**src/rtl/bcd_digit_serial_ctrl_if.sv**
```systemverilog
// Operand/result handshake and shared BCD digit-slice wiring for bcd_digit_serial_ctrl.
// The slave modport is the controller; the master side owns the operands, consumer and slice.
interface bcd_digit_serial_ctrl_if #(
  parameter int unsigned NDIG = 4
);
  localparam int unsigned W = 4 * NDIG;

  logic         in_valid;
  logic         in_ready;
  logic [W-1:0] a_bcd;
  logic [W-1:0] b_bcd;
  logic         dp_issue;
  logic [3:0]   dp_a;
  logic [3:0]   dp_b;
  logic         dp_cin;
  logic [3:0]   dp_sum;
  logic         dp_tens;
  logic [1:0]   zone_phase;
  logic         out_valid;
  logic         out_ready;
  logic [W-1:0] sum_bcd;
  logic         cout;
  logic         err;

  modport master (
    output in_valid, a_bcd, b_bcd, dp_sum, dp_tens, out_ready,
    input  in_ready, dp_issue, dp_a, dp_b, dp_cin, zone_phase, out_valid, sum_bcd, cout, err
  );

  modport slave (
    input  in_valid, a_bcd, b_bcd, dp_sum, dp_tens, out_ready,
    output in_ready, dp_issue, dp_a, dp_b, dp_cin, zone_phase, out_valid, sum_bcd, cout, err
  );
endinterface

```
**src/rtl/bcd_digit_serial_ctrl.sv**
```systemverilog
// Digit-serial BCD adder sequencer: shares one NML BCD digit slice across NDIG digits,
// rippling the Tens carry LSD first and driving the slice clock-zone status.
module bcd_digit_serial_ctrl #(
  parameter int unsigned NDIG    = 4,
  parameter int unsigned ADD_LAT = 4
) (
  input  logic                  clk,
  input  logic                  rst,
  bcd_digit_serial_ctrl_if.slave bus
);
  localparam int unsigned W  = 4 * NDIG;
  localparam int unsigned IW = (NDIG > 1) ? $clog2(NDIG) : 1;
  localparam int unsigned CW = (ADD_LAT < 2) ? 2 : $clog2(ADD_LAT + 1);
  localparam logic [IW-1:0] LAST_IDX = IW'(NDIG - 1);

  localparam logic [1:0] ZONE_RELAX   = 2'b00;
  localparam logic [1:0] ZONE_SWITCH  = 2'b01;
  localparam logic [1:0] ZONE_HOLD    = 2'b10;
  localparam logic [1:0] ZONE_RELEASE = 2'b11;

  typedef enum logic [1:0] {IDLE, ISSUE, WAIT, DONE} state_t;

  state_t        state;
  logic [W-1:0]  a_q;
  logic [W-1:0]  b_q;
  logic [W-1:0]  sum_q;
  logic [IW-1:0] idx;
  logic [IW-1:0] idx_nxt;
  logic [CW-1:0] cnt;
  logic          in_ready_q;
  logic          out_valid_q;
  logic          dp_issue_q;
  logic [3:0]    dp_a_q;
  logic [3:0]    dp_b_q;
  logic          dp_cin_q;
  logic [1:0]    zone_q;
  logic          cout_q;
  logic          err_q;
  logic          bad_c;

  assign idx_nxt = idx + IW'(1);

  // Any non-decimal digit in either incoming operand
  always_comb begin
    bad_c = 1'b0;
    for (int i = 0; i < int'(NDIG); i++) begin
      if (bus.a_bcd[4*i +: 4] > 4'd9 || bus.b_bcd[4*i +: 4] > 4'd9) bad_c = 1'b1;
    end
  end

  // dp_cin doubles as the rippled Tens carry between digit passes
  always_ff @(posedge clk) begin
    if (rst) begin
      state       <= IDLE;
      a_q         <= '0;
      b_q         <= '0;
      sum_q       <= '0;
      idx         <= '0;
      cnt         <= '0;
      in_ready_q  <= 1'b1;
      out_valid_q <= 1'b0;
      dp_issue_q  <= 1'b0;
      dp_a_q      <= '0;
      dp_b_q      <= '0;
      dp_cin_q    <= 1'b0;
      zone_q      <= ZONE_RELAX;
      cout_q      <= 1'b0;
      err_q       <= 1'b0;
    end else begin
      dp_issue_q <= 1'b0;
      case (state)
        IDLE: begin
          if (bus.in_valid) begin
            a_q        <= bus.a_bcd;
            b_q        <= bus.b_bcd;
            sum_q      <= '0;
            idx        <= '0;
            cout_q     <= 1'b0;
            in_ready_q <= 1'b0;
            if (bad_c) begin
              err_q       <= 1'b1;
              out_valid_q <= 1'b1;
              state       <= DONE;
            end else begin
              err_q      <= 1'b0;
              dp_issue_q <= 1'b1;
              dp_a_q     <= bus.a_bcd[3:0];
              dp_b_q     <= bus.b_bcd[3:0];
              dp_cin_q   <= 1'b0;
              zone_q     <= ZONE_SWITCH;
              state      <= ISSUE;
            end
          end
        end
        ISSUE: begin
          cnt    <= CW'(ADD_LAT);
          zone_q <= (ADD_LAT == 1) ? ZONE_RELEASE : ZONE_HOLD;
          state  <= WAIT;
        end
        WAIT: begin
          if (cnt == CW'(1)) begin
            sum_q[{idx, 2'b00} +: 4] <= bus.dp_sum;
            if (idx == LAST_IDX) begin
              cout_q      <= bus.dp_tens;
              out_valid_q <= 1'b1;
              zone_q      <= ZONE_RELAX;
              state       <= DONE;
            end else begin
              idx        <= idx_nxt;
              dp_issue_q <= 1'b1;
              dp_a_q     <= a_q[{idx_nxt, 2'b00} +: 4];
              dp_b_q     <= b_q[{idx_nxt, 2'b00} +: 4];
              dp_cin_q   <= bus.dp_tens;
              zone_q     <= ZONE_SWITCH;
              state      <= ISSUE;
            end
          end else begin
            cnt <= cnt - CW'(1);
            if (cnt == CW'(2)) zone_q <= ZONE_RELEASE;
          end
        end
        DONE: begin
          if (bus.out_ready) begin
            out_valid_q <= 1'b0;
            in_ready_q  <= 1'b1;
            state       <= IDLE;
          end
        end
        default: state <= IDLE;
      endcase
    end
  end

  assign bus.in_ready   = in_ready_q;
  assign bus.out_valid  = out_valid_q;
  assign bus.dp_issue   = dp_issue_q;
  assign bus.dp_a       = dp_a_q;
  assign bus.dp_b       = dp_b_q;
  assign bus.dp_cin     = dp_cin_q;
  assign bus.zone_phase = zone_q;
  assign bus.sum_bcd    = sum_q;
  assign bus.cout       = cout_q;
  assign bus.err        = err_q;
endmodule

```
**src/flat_wrapper.sv**
```systemverilog
// flat-port wrapper written by rule: the top's interface ports become plain ports
module bcd_digit_serial_ctrl_flat 
#(
  parameter int unsigned NDIG    = 4,
  parameter int unsigned ADD_LAT = 4
)
  (clk, rst, bus_in_valid, bus_a_bcd, bus_b_bcd, bus_dp_sum, bus_dp_tens, bus_out_ready, bus_in_ready, bus_dp_issue, bus_dp_a, bus_dp_b, bus_dp_cin, bus_zone_phase, bus_out_valid, bus_sum_bcd, bus_cout, bus_err);
  bcd_digit_serial_ctrl_if #(.NDIG(NDIG)) bus_i ();
  input  logic clk;
  input  logic rst;
  input wire logic [$bits(bus_i.in_valid)-1:0] bus_in_valid;
  input wire logic [$bits(bus_i.a_bcd)-1:0] bus_a_bcd;
  input wire logic [$bits(bus_i.b_bcd)-1:0] bus_b_bcd;
  input wire logic [$bits(bus_i.dp_sum)-1:0] bus_dp_sum;
  input wire logic [$bits(bus_i.dp_tens)-1:0] bus_dp_tens;
  input wire logic [$bits(bus_i.out_ready)-1:0] bus_out_ready;
  output wire logic [$bits(bus_i.in_ready)-1:0] bus_in_ready;
  output wire logic [$bits(bus_i.dp_issue)-1:0] bus_dp_issue;
  output wire logic [$bits(bus_i.dp_a)-1:0] bus_dp_a;
  output wire logic [$bits(bus_i.dp_b)-1:0] bus_dp_b;
  output wire logic [$bits(bus_i.dp_cin)-1:0] bus_dp_cin;
  output wire logic [$bits(bus_i.zone_phase)-1:0] bus_zone_phase;
  output wire logic [$bits(bus_i.out_valid)-1:0] bus_out_valid;
  output wire logic [$bits(bus_i.sum_bcd)-1:0] bus_sum_bcd;
  output wire logic [$bits(bus_i.cout)-1:0] bus_cout;
  output wire logic [$bits(bus_i.err)-1:0] bus_err;
  assign bus_i.in_valid = bus_in_valid;
  assign bus_i.a_bcd = bus_a_bcd;
  assign bus_i.b_bcd = bus_b_bcd;
  assign bus_i.dp_sum = bus_dp_sum;
  assign bus_i.dp_tens = bus_dp_tens;
  assign bus_i.out_ready = bus_out_ready;
  assign bus_in_ready = bus_i.in_ready;
  assign bus_dp_issue = bus_i.dp_issue;
  assign bus_dp_a = bus_i.dp_a;
  assign bus_dp_b = bus_i.dp_b;
  assign bus_dp_cin = bus_i.dp_cin;
  assign bus_zone_phase = bus_i.zone_phase;
  assign bus_out_valid = bus_i.out_valid;
  assign bus_sum_bcd = bus_i.sum_bcd;
  assign bus_cout = bus_i.cout;
  assign bus_err = bus_i.err;
  bcd_digit_serial_ctrl #(.NDIG(NDIG), .ADD_LAT(ADD_LAT)) u_core (.clk(clk), .rst(rst), .bus(bus_i));
endmodule
```
**config.mk**
```make
export PLATFORM = ihp-sg13g2
export DESIGN_NAME = bcd_digit_serial_ctrl_flat
export DESIGN_NICKNAME = d
export VERILOG_FILES = /design/src/rtl/bcd_digit_serial_ctrl_if.sv /design/src/rtl/bcd_digit_serial_ctrl.sv /design/src/flat_wrapper.sv
export SDC_FILE = /design/constraint.sdc
export NUM_CORES = 1
export LEC_CHECK = 0
export BUFFER_PORTS_ARGS = -buffer_cell sg13g2_buf_2
export CAP_MARGIN = 0
export CORE_ASPECT_RATIO = 1.2
export CORE_MARGIN = 20
export CORE_UTILIZATION = 36
export CTS_CLUSTER_SIZE = 6
export DETAILED_ROUTE_END_ITERATION = 10
export PLACE_DENSITY_LB_ADDON = 0.1
export SYNTH_ARGS = -nofsm -noshare
export SYNTH_HDL_FRONTEND = slang
export SYNTH_SLANG_ARGS = --single-unit
```
**constraint.sdc**
```tcl
create_clock -name clk -period 3 [get_ports clk]
set_input_delay 0.6 -clock clk [delete_from_list [all_inputs] [get_ports clk]]
set_output_delay 0.6 -clock clk [all_outputs]
set_load 0.05 [all_outputs]
```
==> results of run 1 <==
state kept, by name, summed over array words and instances (netlist names):
register               count
u_core.bus.cout            1
u_core.bus.out_valid       1
u_core.bus.err             1
u_core.bus.zone_phase      2
u_core.bus.dp_b            4
u_core.bus.dp_a            4
u_core.idx                 2
u_core.a_q                16
u_core.bus.dp_issue        1
u_core.bus.sum_bcd        16
u_core.bus.in_ready        1
u_core.b_q                16
u_core.bus.dp_cin          1
u_core.state               2
u_core.cnt                 3
worst register-to-register path: stages (launching register included):
cell and delay [ns]:
dfrbpq_1 0.22, nor2_2 0.12, nand2_1 0.20, buf_1 0.21, or3_1 0.23, buf_1 0.15
a221oi_1 0.17, nor3_1 0.06
power groups by stage:
stage / Combinational [µW] / Clock [µW] / Sequential, µW
4_1_cts: 260 / 1160 / 1380
6_report: 259 / 1140 / 1380
2_1_floorplan: 165 / 0 / 1410
5_1_grt: 288 / 1200 / 1380
3_5_place_dp: 259 / 0 / 1390
3_3_place_gp: 258 / 0 / 1390
final cells by class:
cell class	count	area [µm²]	area share [%]
flip-flops and latches	71	3480	41.2
multi-input cells	270	2690	31.8
repair buffers	109	924	10.9
clock buffers	17	749	8.87
tie cells	71	515	6.10
clock inverters	9	49.0	0.580
inverters	8	43.5	0.516
how the worst min path moves through the flow:
stage                           startpoint                     end  slack, ns  cells past startpoint
floorplan                   u_core.a_q[10]          u_core.a_q[10]       0.28                      2
global placement      u_core.bus.out_valid    u_core.bus.out_valid       0.28                      2
detailed placement    u_core.bus.out_valid    u_core.bus.out_valid       0.28                      2
CTS                   u_core.bus.out_valid    u_core.bus.out_valid       0.29                      2
global route        u_core.bus.sum_bcd[11]  u_core.bus.sum_bcd[11]       0.31                      2
finish                u_core.bus.out_valid    u_core.bus.out_valid       0.29                      2
layer usage:
metal	part of all wire (%)	global-route usage (%)	up-vias	wire length, µm
Metal3	44	10.1	8	6050
Metal1	-	-	1671	-
Metal5	0	0	-	0
Metal2	56	15.8	1326	7810
Metal4	0.24	0	0	34
cells by family (layout without fill, tap and decap cells):
family / Yosys count / after routing / synth area share (%)
AND/OR/NAND/NOR: 173 / 173 / 22.4
XOR/XNOR: 1 / 1 / 0.222
AO/OA/AOI/OAI: 87 / 87 / 13.5
multiplexers: 9 / 9 / 4.93
buffers and inverters: 38 / 143 / 5.68
flip-flops: 71 / 71 / 53.1
other: 1 / 71 / 0.111
per-stage QoR:
step | hold slack, ns | setup slack (ns) | instances | area, µm²
3_5_place_dp | 0.283 | 1.11 | 529 | 7650
4_1_cts | 0.293 | 1.42 | 555 | 8450
5_1_grt | 0.314 | 1.34 | 555 | 8450
2_1_floorplan | 0.277 | 1.53 | 450 | 7050
6_report | 0.289 | 1.37 | 555 | 8450
3_3_place_gp | 0.283 | 1.14 | 529 | 7650
cell usage after synthesis (3+ instances only):
cell       n  area (µm²)
dfrbpq_1  71        3480
nand2_1   71         515
a21oi_1   55         499
nor3_1    23         209
nand2b_1  22         200
nand3_1   19         172
buf_1     17         123
a221oi_1  15         218
o21ai_1   12         109
nor2b_1   11        99.8
nor2_1     9        65.3
inv_1      8        43.5
mux4_1     8         305
buf_4      6        87.1
and2_1     4        36.3
a21o_1     3        38.1
buf_8      3        70.8
nand4_1    3        32.7
==> metrics, run 1 <==
pins over their fanout limit=1; worst vdd ir=0.00592 V; Worst Setup SP=bus_a_bcd[1]; htree depth=4; post_cts resized=0; type of the most critical hold path=flop to flop; Tot Pwr=2770 µW; Sw Share=18.5%; most common flop cell mapped by yosys=dfrbpq_1; Max Cap Violations=0; Avg Cell Area, Syn=17.2 µm²; initial core utilization=37.1%; CP endpoint kind=flop; reg2reg path depth=7; Relative slew margins=80.7%; Mapped Cells=380; port bufs=72; R2R Setup Slk=1.53 ns; Chip Width=163 µm; synth unique cells=32; Remaining Overflow, GRT=0; Sw Pwr=512 µW; yosys warns=1; failing checks=fanout limit; max-slew violations=0; Setup Fix Bufs, Post-CTS=0; Ant. Diodes=0; final period utilization=54.3%; # DRC=0; Setup-failing EPs final=0; RSZ-0062 raised after global routing=no; Buf/Inv on CP=2; starting DRC count in detailed routing=105; area of the core=17700 µm²; CTS sink count=71; hold buffers post-CTS=0; Setup crit start kind=input port; clock-pin slew on the worst setup and hold paths=0.03 ns; Gate power share=9.3%; post-route minimum period=1.63 ns; CTS tree=done; vias post-DR=3005; clock root buffer=buf_8; power density cells=329 nW/µm²; WL final=13900 µm; Skew-Pair Late Insertion Delay=0.29 ns; Pre-Repair DR Iteration Count=4; Yosys reg bits=71; FMAX=0.614 GHz; cell family with most CP delay=simple AND/OR/NAND/NOR gates; post-route ant nets=0; row count=38; reg-to-reg endpoint=u_core.bus.dp_a[1]; CP endpoint=u_core.bus.dp_a[1]; first-pass GRT wire length=21500 µm; most frequent cells in the layout=buf_2 (73), nand2_1 (71), dfrbpq_1 (71), tiehi (71), a21oi_1 (55); die area=30600 µm²; total track usage=6.34%; Slew @ Worst Pin=0.483 ns; Leak=0.611 µW; WS Path Type=input port to flop; Num CTS Buffers=17; CP max FO=5; CP arrival=1.80 ns; clk buf depth=2; fill cell count=1083; Fin. Hold Viols=0; most common cell after layout, fill and taps aside=buf_2; DP HPWL=11000 µm; cell breakdown of the critical path=buf_2 -> o21ai_1 -> nand4_1 -> or3_1 -> buf_1 -> a221oi_1 -> nor3_1; Final nets=589; CP Data Required Time=3.17 ns; IO Count=73; largest net degree at the start of global routing=17; setup TNS=0 ns; die height=188 µm; WL/cell=25.0 µm; slowest stage cell on the critical path=nand4_1; critical path depth=7; post-synthesis sequential area ratio=53.1%; gp weighted congestion=0.510; Final Util=47.9%; vias per cell=5.41; crit-path max cell delay=0.30 ns; initial antenna violation count=0; synthesized cell area=6540 µm²; fraction of layout cells with a size suffix above 1=17.1%; tapcell count=0; RR Startpoint=u_core.state[0]; Syn-to-layout area delta=29.1%; Int Power=2260 µW; status=finished, violations left; clock skew=0.00282 ns; Clk pwr share=41.1%; vias in the first global route=3211; Seq pwr share=49.6%
Note: power is estimated with default switching activity, not from simulation.
==> run 2, diff against run 1 <==
- clock period: 3 -> 1.5 ns (I/O delays scaled with it)
==> metrics, run 2 (synthesized netlist as in run 1, its figures left out) <==
status=finished, violations left; failing checks=fanout limit; CP max FO=7; WL/cell=24.7 µm; die area=30600 µm²; Remaining Overflow, GRT=0; area of the core=17700 µm²; Pre-Repair DR Iteration Count=4; FMAX=0.769 GHz; clock root buffer=buf_8; IO Count=73; DR WL Metal3=5910 µm; RR Startpoint=u_core.state[1]; Setup-failing EPs final=0; WL final=13900 µm; CTS tree=done; power density cells=653 nW/µm²; gp weighted congestion=0.506; setup TNS=0 ns; worst vdd ir=0.00642 V; RSZ-0062 raised after global routing=no; Slew @ Worst Pin=0.308 ns; Setup crit start kind=flop; clk buf depth=2; hold path cells=3; fraction of layout cells with a size suffix above 1=16.7%; Chip Width=163 µm; Tot Pwr=5550 µW; clock-pin slew on the worst setup and hold paths=0.03 ns; CP arrival=1.47 ns; Num CTS Buffers=17; initial core utilization=37.1%; wire length on Metal4=107 µm; initial antenna violation count=0; Setup Fix Bufs, Post-CTS=0; R2R Setup Slk=0.20 ns; Ant. Diodes=0; htree depth=4; most common cell after layout, fill and taps aside=buf_2; pins over their fanout limit=1; starting DRC count in detailed routing=112; non-filler instance count after layout=563; HP Start=bus_b_bcd[4]; CP Data Required Time=1.67 ns; vias in the first global route=3261; tapcell count=0; most frequent cells in the layout=buf_2 (72), nand2_1 (71), dfrbpq_1 (71), tiehi (71), a21oi_1 (55); row count=38; fill cell count=1100; Max Cap Violations=0; DR top layer=Metal4; Syn-to-layout area delta=29.9%; die height=188 µm; reg2reg path depth=5; final period utilization=86.7%; Fin. Hold Viols=0; Relative slew margins=87.7%; port bufs=72; Metal2 wire length=7920 µm; reg-to-reg endpoint=u_core.bus.sum_bcd[0]; WS Path Type=flop to flop; CP endpoint kind=flop; DP HPWL=11300 µm; Final nets=597; placed cell count=537; Skew-Pair Late Insertion Delay=0.29 ns; Hold Crit Endpoint=u_core.b_q[4]; first-pass GRT wire length=21700 µm; max-slew violations=0; total track usage=6.40%; vias post-DR=3038; # DRC=0; CTS sink count=71; clock skew=0.00411 ns; Leak=0.605 µW; post_cts resized=0; hold buffers post-CTS=0; post-route minimum period=1.30 ns; type of the most critical hold path=input port to flop; post-route ant nets=0; vias per cell=5.40; largest net degree at the start of global routing=17
run 2: changes by cell type in the layout (fill, tap and decap cells not counted):
cell and change:
buf_1 +9, buf_2 -1
run 2: worst max-delay path by stage:
stage                    start                    end  slack, ns  cells past startpoint
5_1_grt        u_core.state[1]   u_core.bus.out_valid       0.07                      6
2_1_floorplan     bus_a_bcd[1]     u_core.bus.dp_a[2]       0.33                      6
4_1_cts           bus_a_bcd[1]     u_core.bus.dp_b[2]       0.21                      7
3_3_place_gp      bus_a_bcd[1]     u_core.bus.dp_a[2]      -0.07                      7
3_5_place_dp      bus_a_bcd[1]     u_core.bus.dp_b[2]       -0.1                      7
6_report       u_core.state[1]  u_core.bus.sum_bcd[0]       0.20                      5
run 2: cell type report:
class / instances / area [µm²] / area share (%)
sequential: 71 / 3480 / 40.9
multi-input combinational: 270 / 2690 / 31.6
tie: 71 / 515 / 6.06
clock inverter: 9 / 49.0 / 0.576
timing repair buffer: 117 / 980 / 11.5
clock buffer: 17 / 749 / 8.81
inverter: 8 / 43.5 / 0.512
run 2: metrics by stage:
stage          instance area, µm²  utilization [%]  setup slack [ns]  hold WS [ns]
6_report                     8500             48.2             0.200         0.181
5_1_grt                      8500             48.2            0.0731         0.168
4_1_cts                      8500             48.2             0.208         0.167
3_5_place_dp                 7700             43.6           -0.0962         0.290
3_3_place_gp                 7700             43.6           -0.0714         0.285
2_1_floorplan                7050                -             0.335         0.277
run 2: worst max-delay path: stages (launching register included):
cell and delay, ns:
dfrbpq_1 0.25, buf_1 0.17, nand3_1 0.21, a221oi_1 0.34, nand2b_1 0.14, a21oi_1 0.06
run 2: where the power goes:
group	total, µW	internal (µW)	switching [µW]
sequential	2760	2710	48.5
clock	2280	1610	668
combinational	517	208	309
total	5550	4530	1030
run 2: metal layers:
| metal | GRT usage, % | up-vias |
|---|---|---|
| Metal2 | 16.5 | 1338 |
| Metal3 | 9.82 | 17 |
| Metal5 | 0 | - |
| Metal1 | - | 1683 |
| Metal4 | 0 | 0 |
==> run 3, diff against run 2 <==
- CORE_UTILIZATION: 36 -> 50
- clock period: 1.5 -> 1.1 ns (I/O delays scaled with it)
==> metrics, run 3 (synthesized netlist as in run 1, its figures left out) <==
Hold Crit Endpoint=u_core.a_q[4]; most frequent cells in the layout=buf_2 (95), tiehi (71), nand2_1 (69), dfrbpq_1 (69), buf_1 (66); Skew-Pair Late Insertion Delay=0.33 ns; gp weighted congestion=0.536; final period utilization=95.8%; CP arrival=1.26 ns; worst vdd ir=0.0123 V; HP Start=bus_a_bcd[4]; CP most frequent cell=buf_2; Tot Pwr=6440 µW; status=finished, violations left; Int Power=5190 µW; RSZ-0062 raised after global routing=yes; vias in the first global route=3409; Clk pwr share=28.6%; WS Path Type=flop to flop; Buf/Inv on CP=2; cell family with most CP delay=simple AND/OR/NAND/NOR gates; fraction of layout cells with a size suffix above 1=22.6%; CTS tree=done; tapcell count=0; CP Data Required Time=1.31 ns; post-route ant nets=0; power density cells=734 nW/µm²; Seq pwr share=58.2%; initial antenna violation count=0; area of the core=12600 µm²; Ant. Diodes=0; Sw Share=19.3%; max-slew violations=0; row count=32; pins over their fanout limit=1; setup TNS=0 ns; largest net degree at the start of global routing=17; port bufs=72; DP HPWL=11100 µm; type of the most critical hold path=input port to flop; failing checks=fanout limit; starting DRC count in detailed routing=175; htree depth=4; clock skew=0.00631 ns; WL/cell=22.4 µm; clk buf depth=2; slowest stage cell on the critical path=dfrbpq_2; die area=23900 µm²; Pre-Repair DR Iteration Count=4; Syn-to-layout area delta=34.1%; post-route minimum period=1.05 ns; CP endpoint kind=flop; Max Cap Violations=0; crit-path max cell delay=0.19 ns; IO Count=73; vias post-DR=3345; reg2reg path depth=7; Fin. Hold Viols=0; R2R Setup Slk=0.05 ns; clock root buffer=buf_4; CTS sink count=71; first-pass GRT wire length=21700 µm; reg-to-reg endpoint=u_core.bus.dp_b[3]; FMAX=0.949 GHz; cell breakdown of the critical path=nor2_2 -> buf_2 -> and3_2 -> nand2_2 -> buf_2 -> a221oi_1 -> nor3_1; Slew @ Worst Pin=0.219 ns; Chip Width=144 µm; initial core utilization=51.9%; Sw Pwr=1240 µW; die height=165 µm; # DRC=0; CP max FO=5; Final nets=653; worst hold slack=0.0636 ns; RR Startpoint=u_core.cnt[2]; Num CTS Buffers=17; Setup-failing EPs final=0; Setup crit start kind=flop; Relative slew margins=91.3%; Leak=0.279 µW; fill cell count=654; vias per cell=5.40; Gate power share=13.2%; hold path cells=3; most common cell after layout, fill and taps aside=buf_2; Remaining Overflow, GRT=0; WL final=13800 µm; total track usage=8.16%; clock-pin slew on the worst setup and hold paths=0.03 ns
==> run 3: repair_timing <==
item,CTS,global route
setup endpoints to repair,58,62
gates resized for setup,9,27
hold buffers,0,0
pin swaps,0,16
setup buffers,0,7
endpoints found under the hold margin,0,0
==> run 3: worst reg2reg max path: cells and delay by family (launching register included) <==
kind            cells  stage delay, ns
buf+inv             2            0.20
flops               1            0.19
compound gates      1            0.16
simple gates        4            0.40
==> run 3: worst max path at each step <==
stage	start	to	slack, ns	depth (start not counted)
floorplan	bus_a_bcd[1]	u_core.bus.dp_a[2]	0.01	6
global placement	bus_b_bcd[13]	u_core.bus.dp_a[2]	-0.11	8
detailed placement	bus_a_bcd[9]	u_core.bus.dp_cin	-0.16	8
CTS	u_core.state[1]	u_core.a_q[2]	0.009	8
global route	u_core.cnt[2]	u_core.bus.cout	-0.02	7
finish	u_core.cnt[2]	u_core.bus.dp_b[3]	0.05	7
==> run 3: power groups by stage <==
stage,registers (µW),clock network [µW],logic (µW)
CTS,3750,1880,793
global route,3760,1980,920
global placement,3780,0,765
floorplan,3830,0,449
detailed placement,3780,0,781
finish,3750,1840,847
==> run 3: per-layer routing <==
metal	routed length, µm	global-route usage, %	vias to the layer above
Metal3	5240	10.9	71
Metal5	0	0	-
Metal4	370	0	0
Metal1	-	-	1790
Metal2	8230	23.7	1484
==> run 3: cell type report <==
class	instances	area [µm²]	area share, %
repair buffers	173	1570	17.9
flip-flops and latches	71	3480	39.7
tie cells	71	515	5.87
multi-input cells	270	2720	31.0
clock inverters	9	49.0	0.558
inverters	8	43.5	0.496
clock buffers	17	392	4.47
==> run 3: through the flow <==
step                setup WS, ns  cells  instance area, µm²  utilization (%)
global placement          -0.114    587                8160             64.7
CTS                      0.00879    613                8610             68.4
floorplan                 0.0149    450                7050                -
detailed placement        -0.160    587                8160             64.7
global route             -0.0180    619                8770             69.6
finish                    0.0463    619                8770             69.6
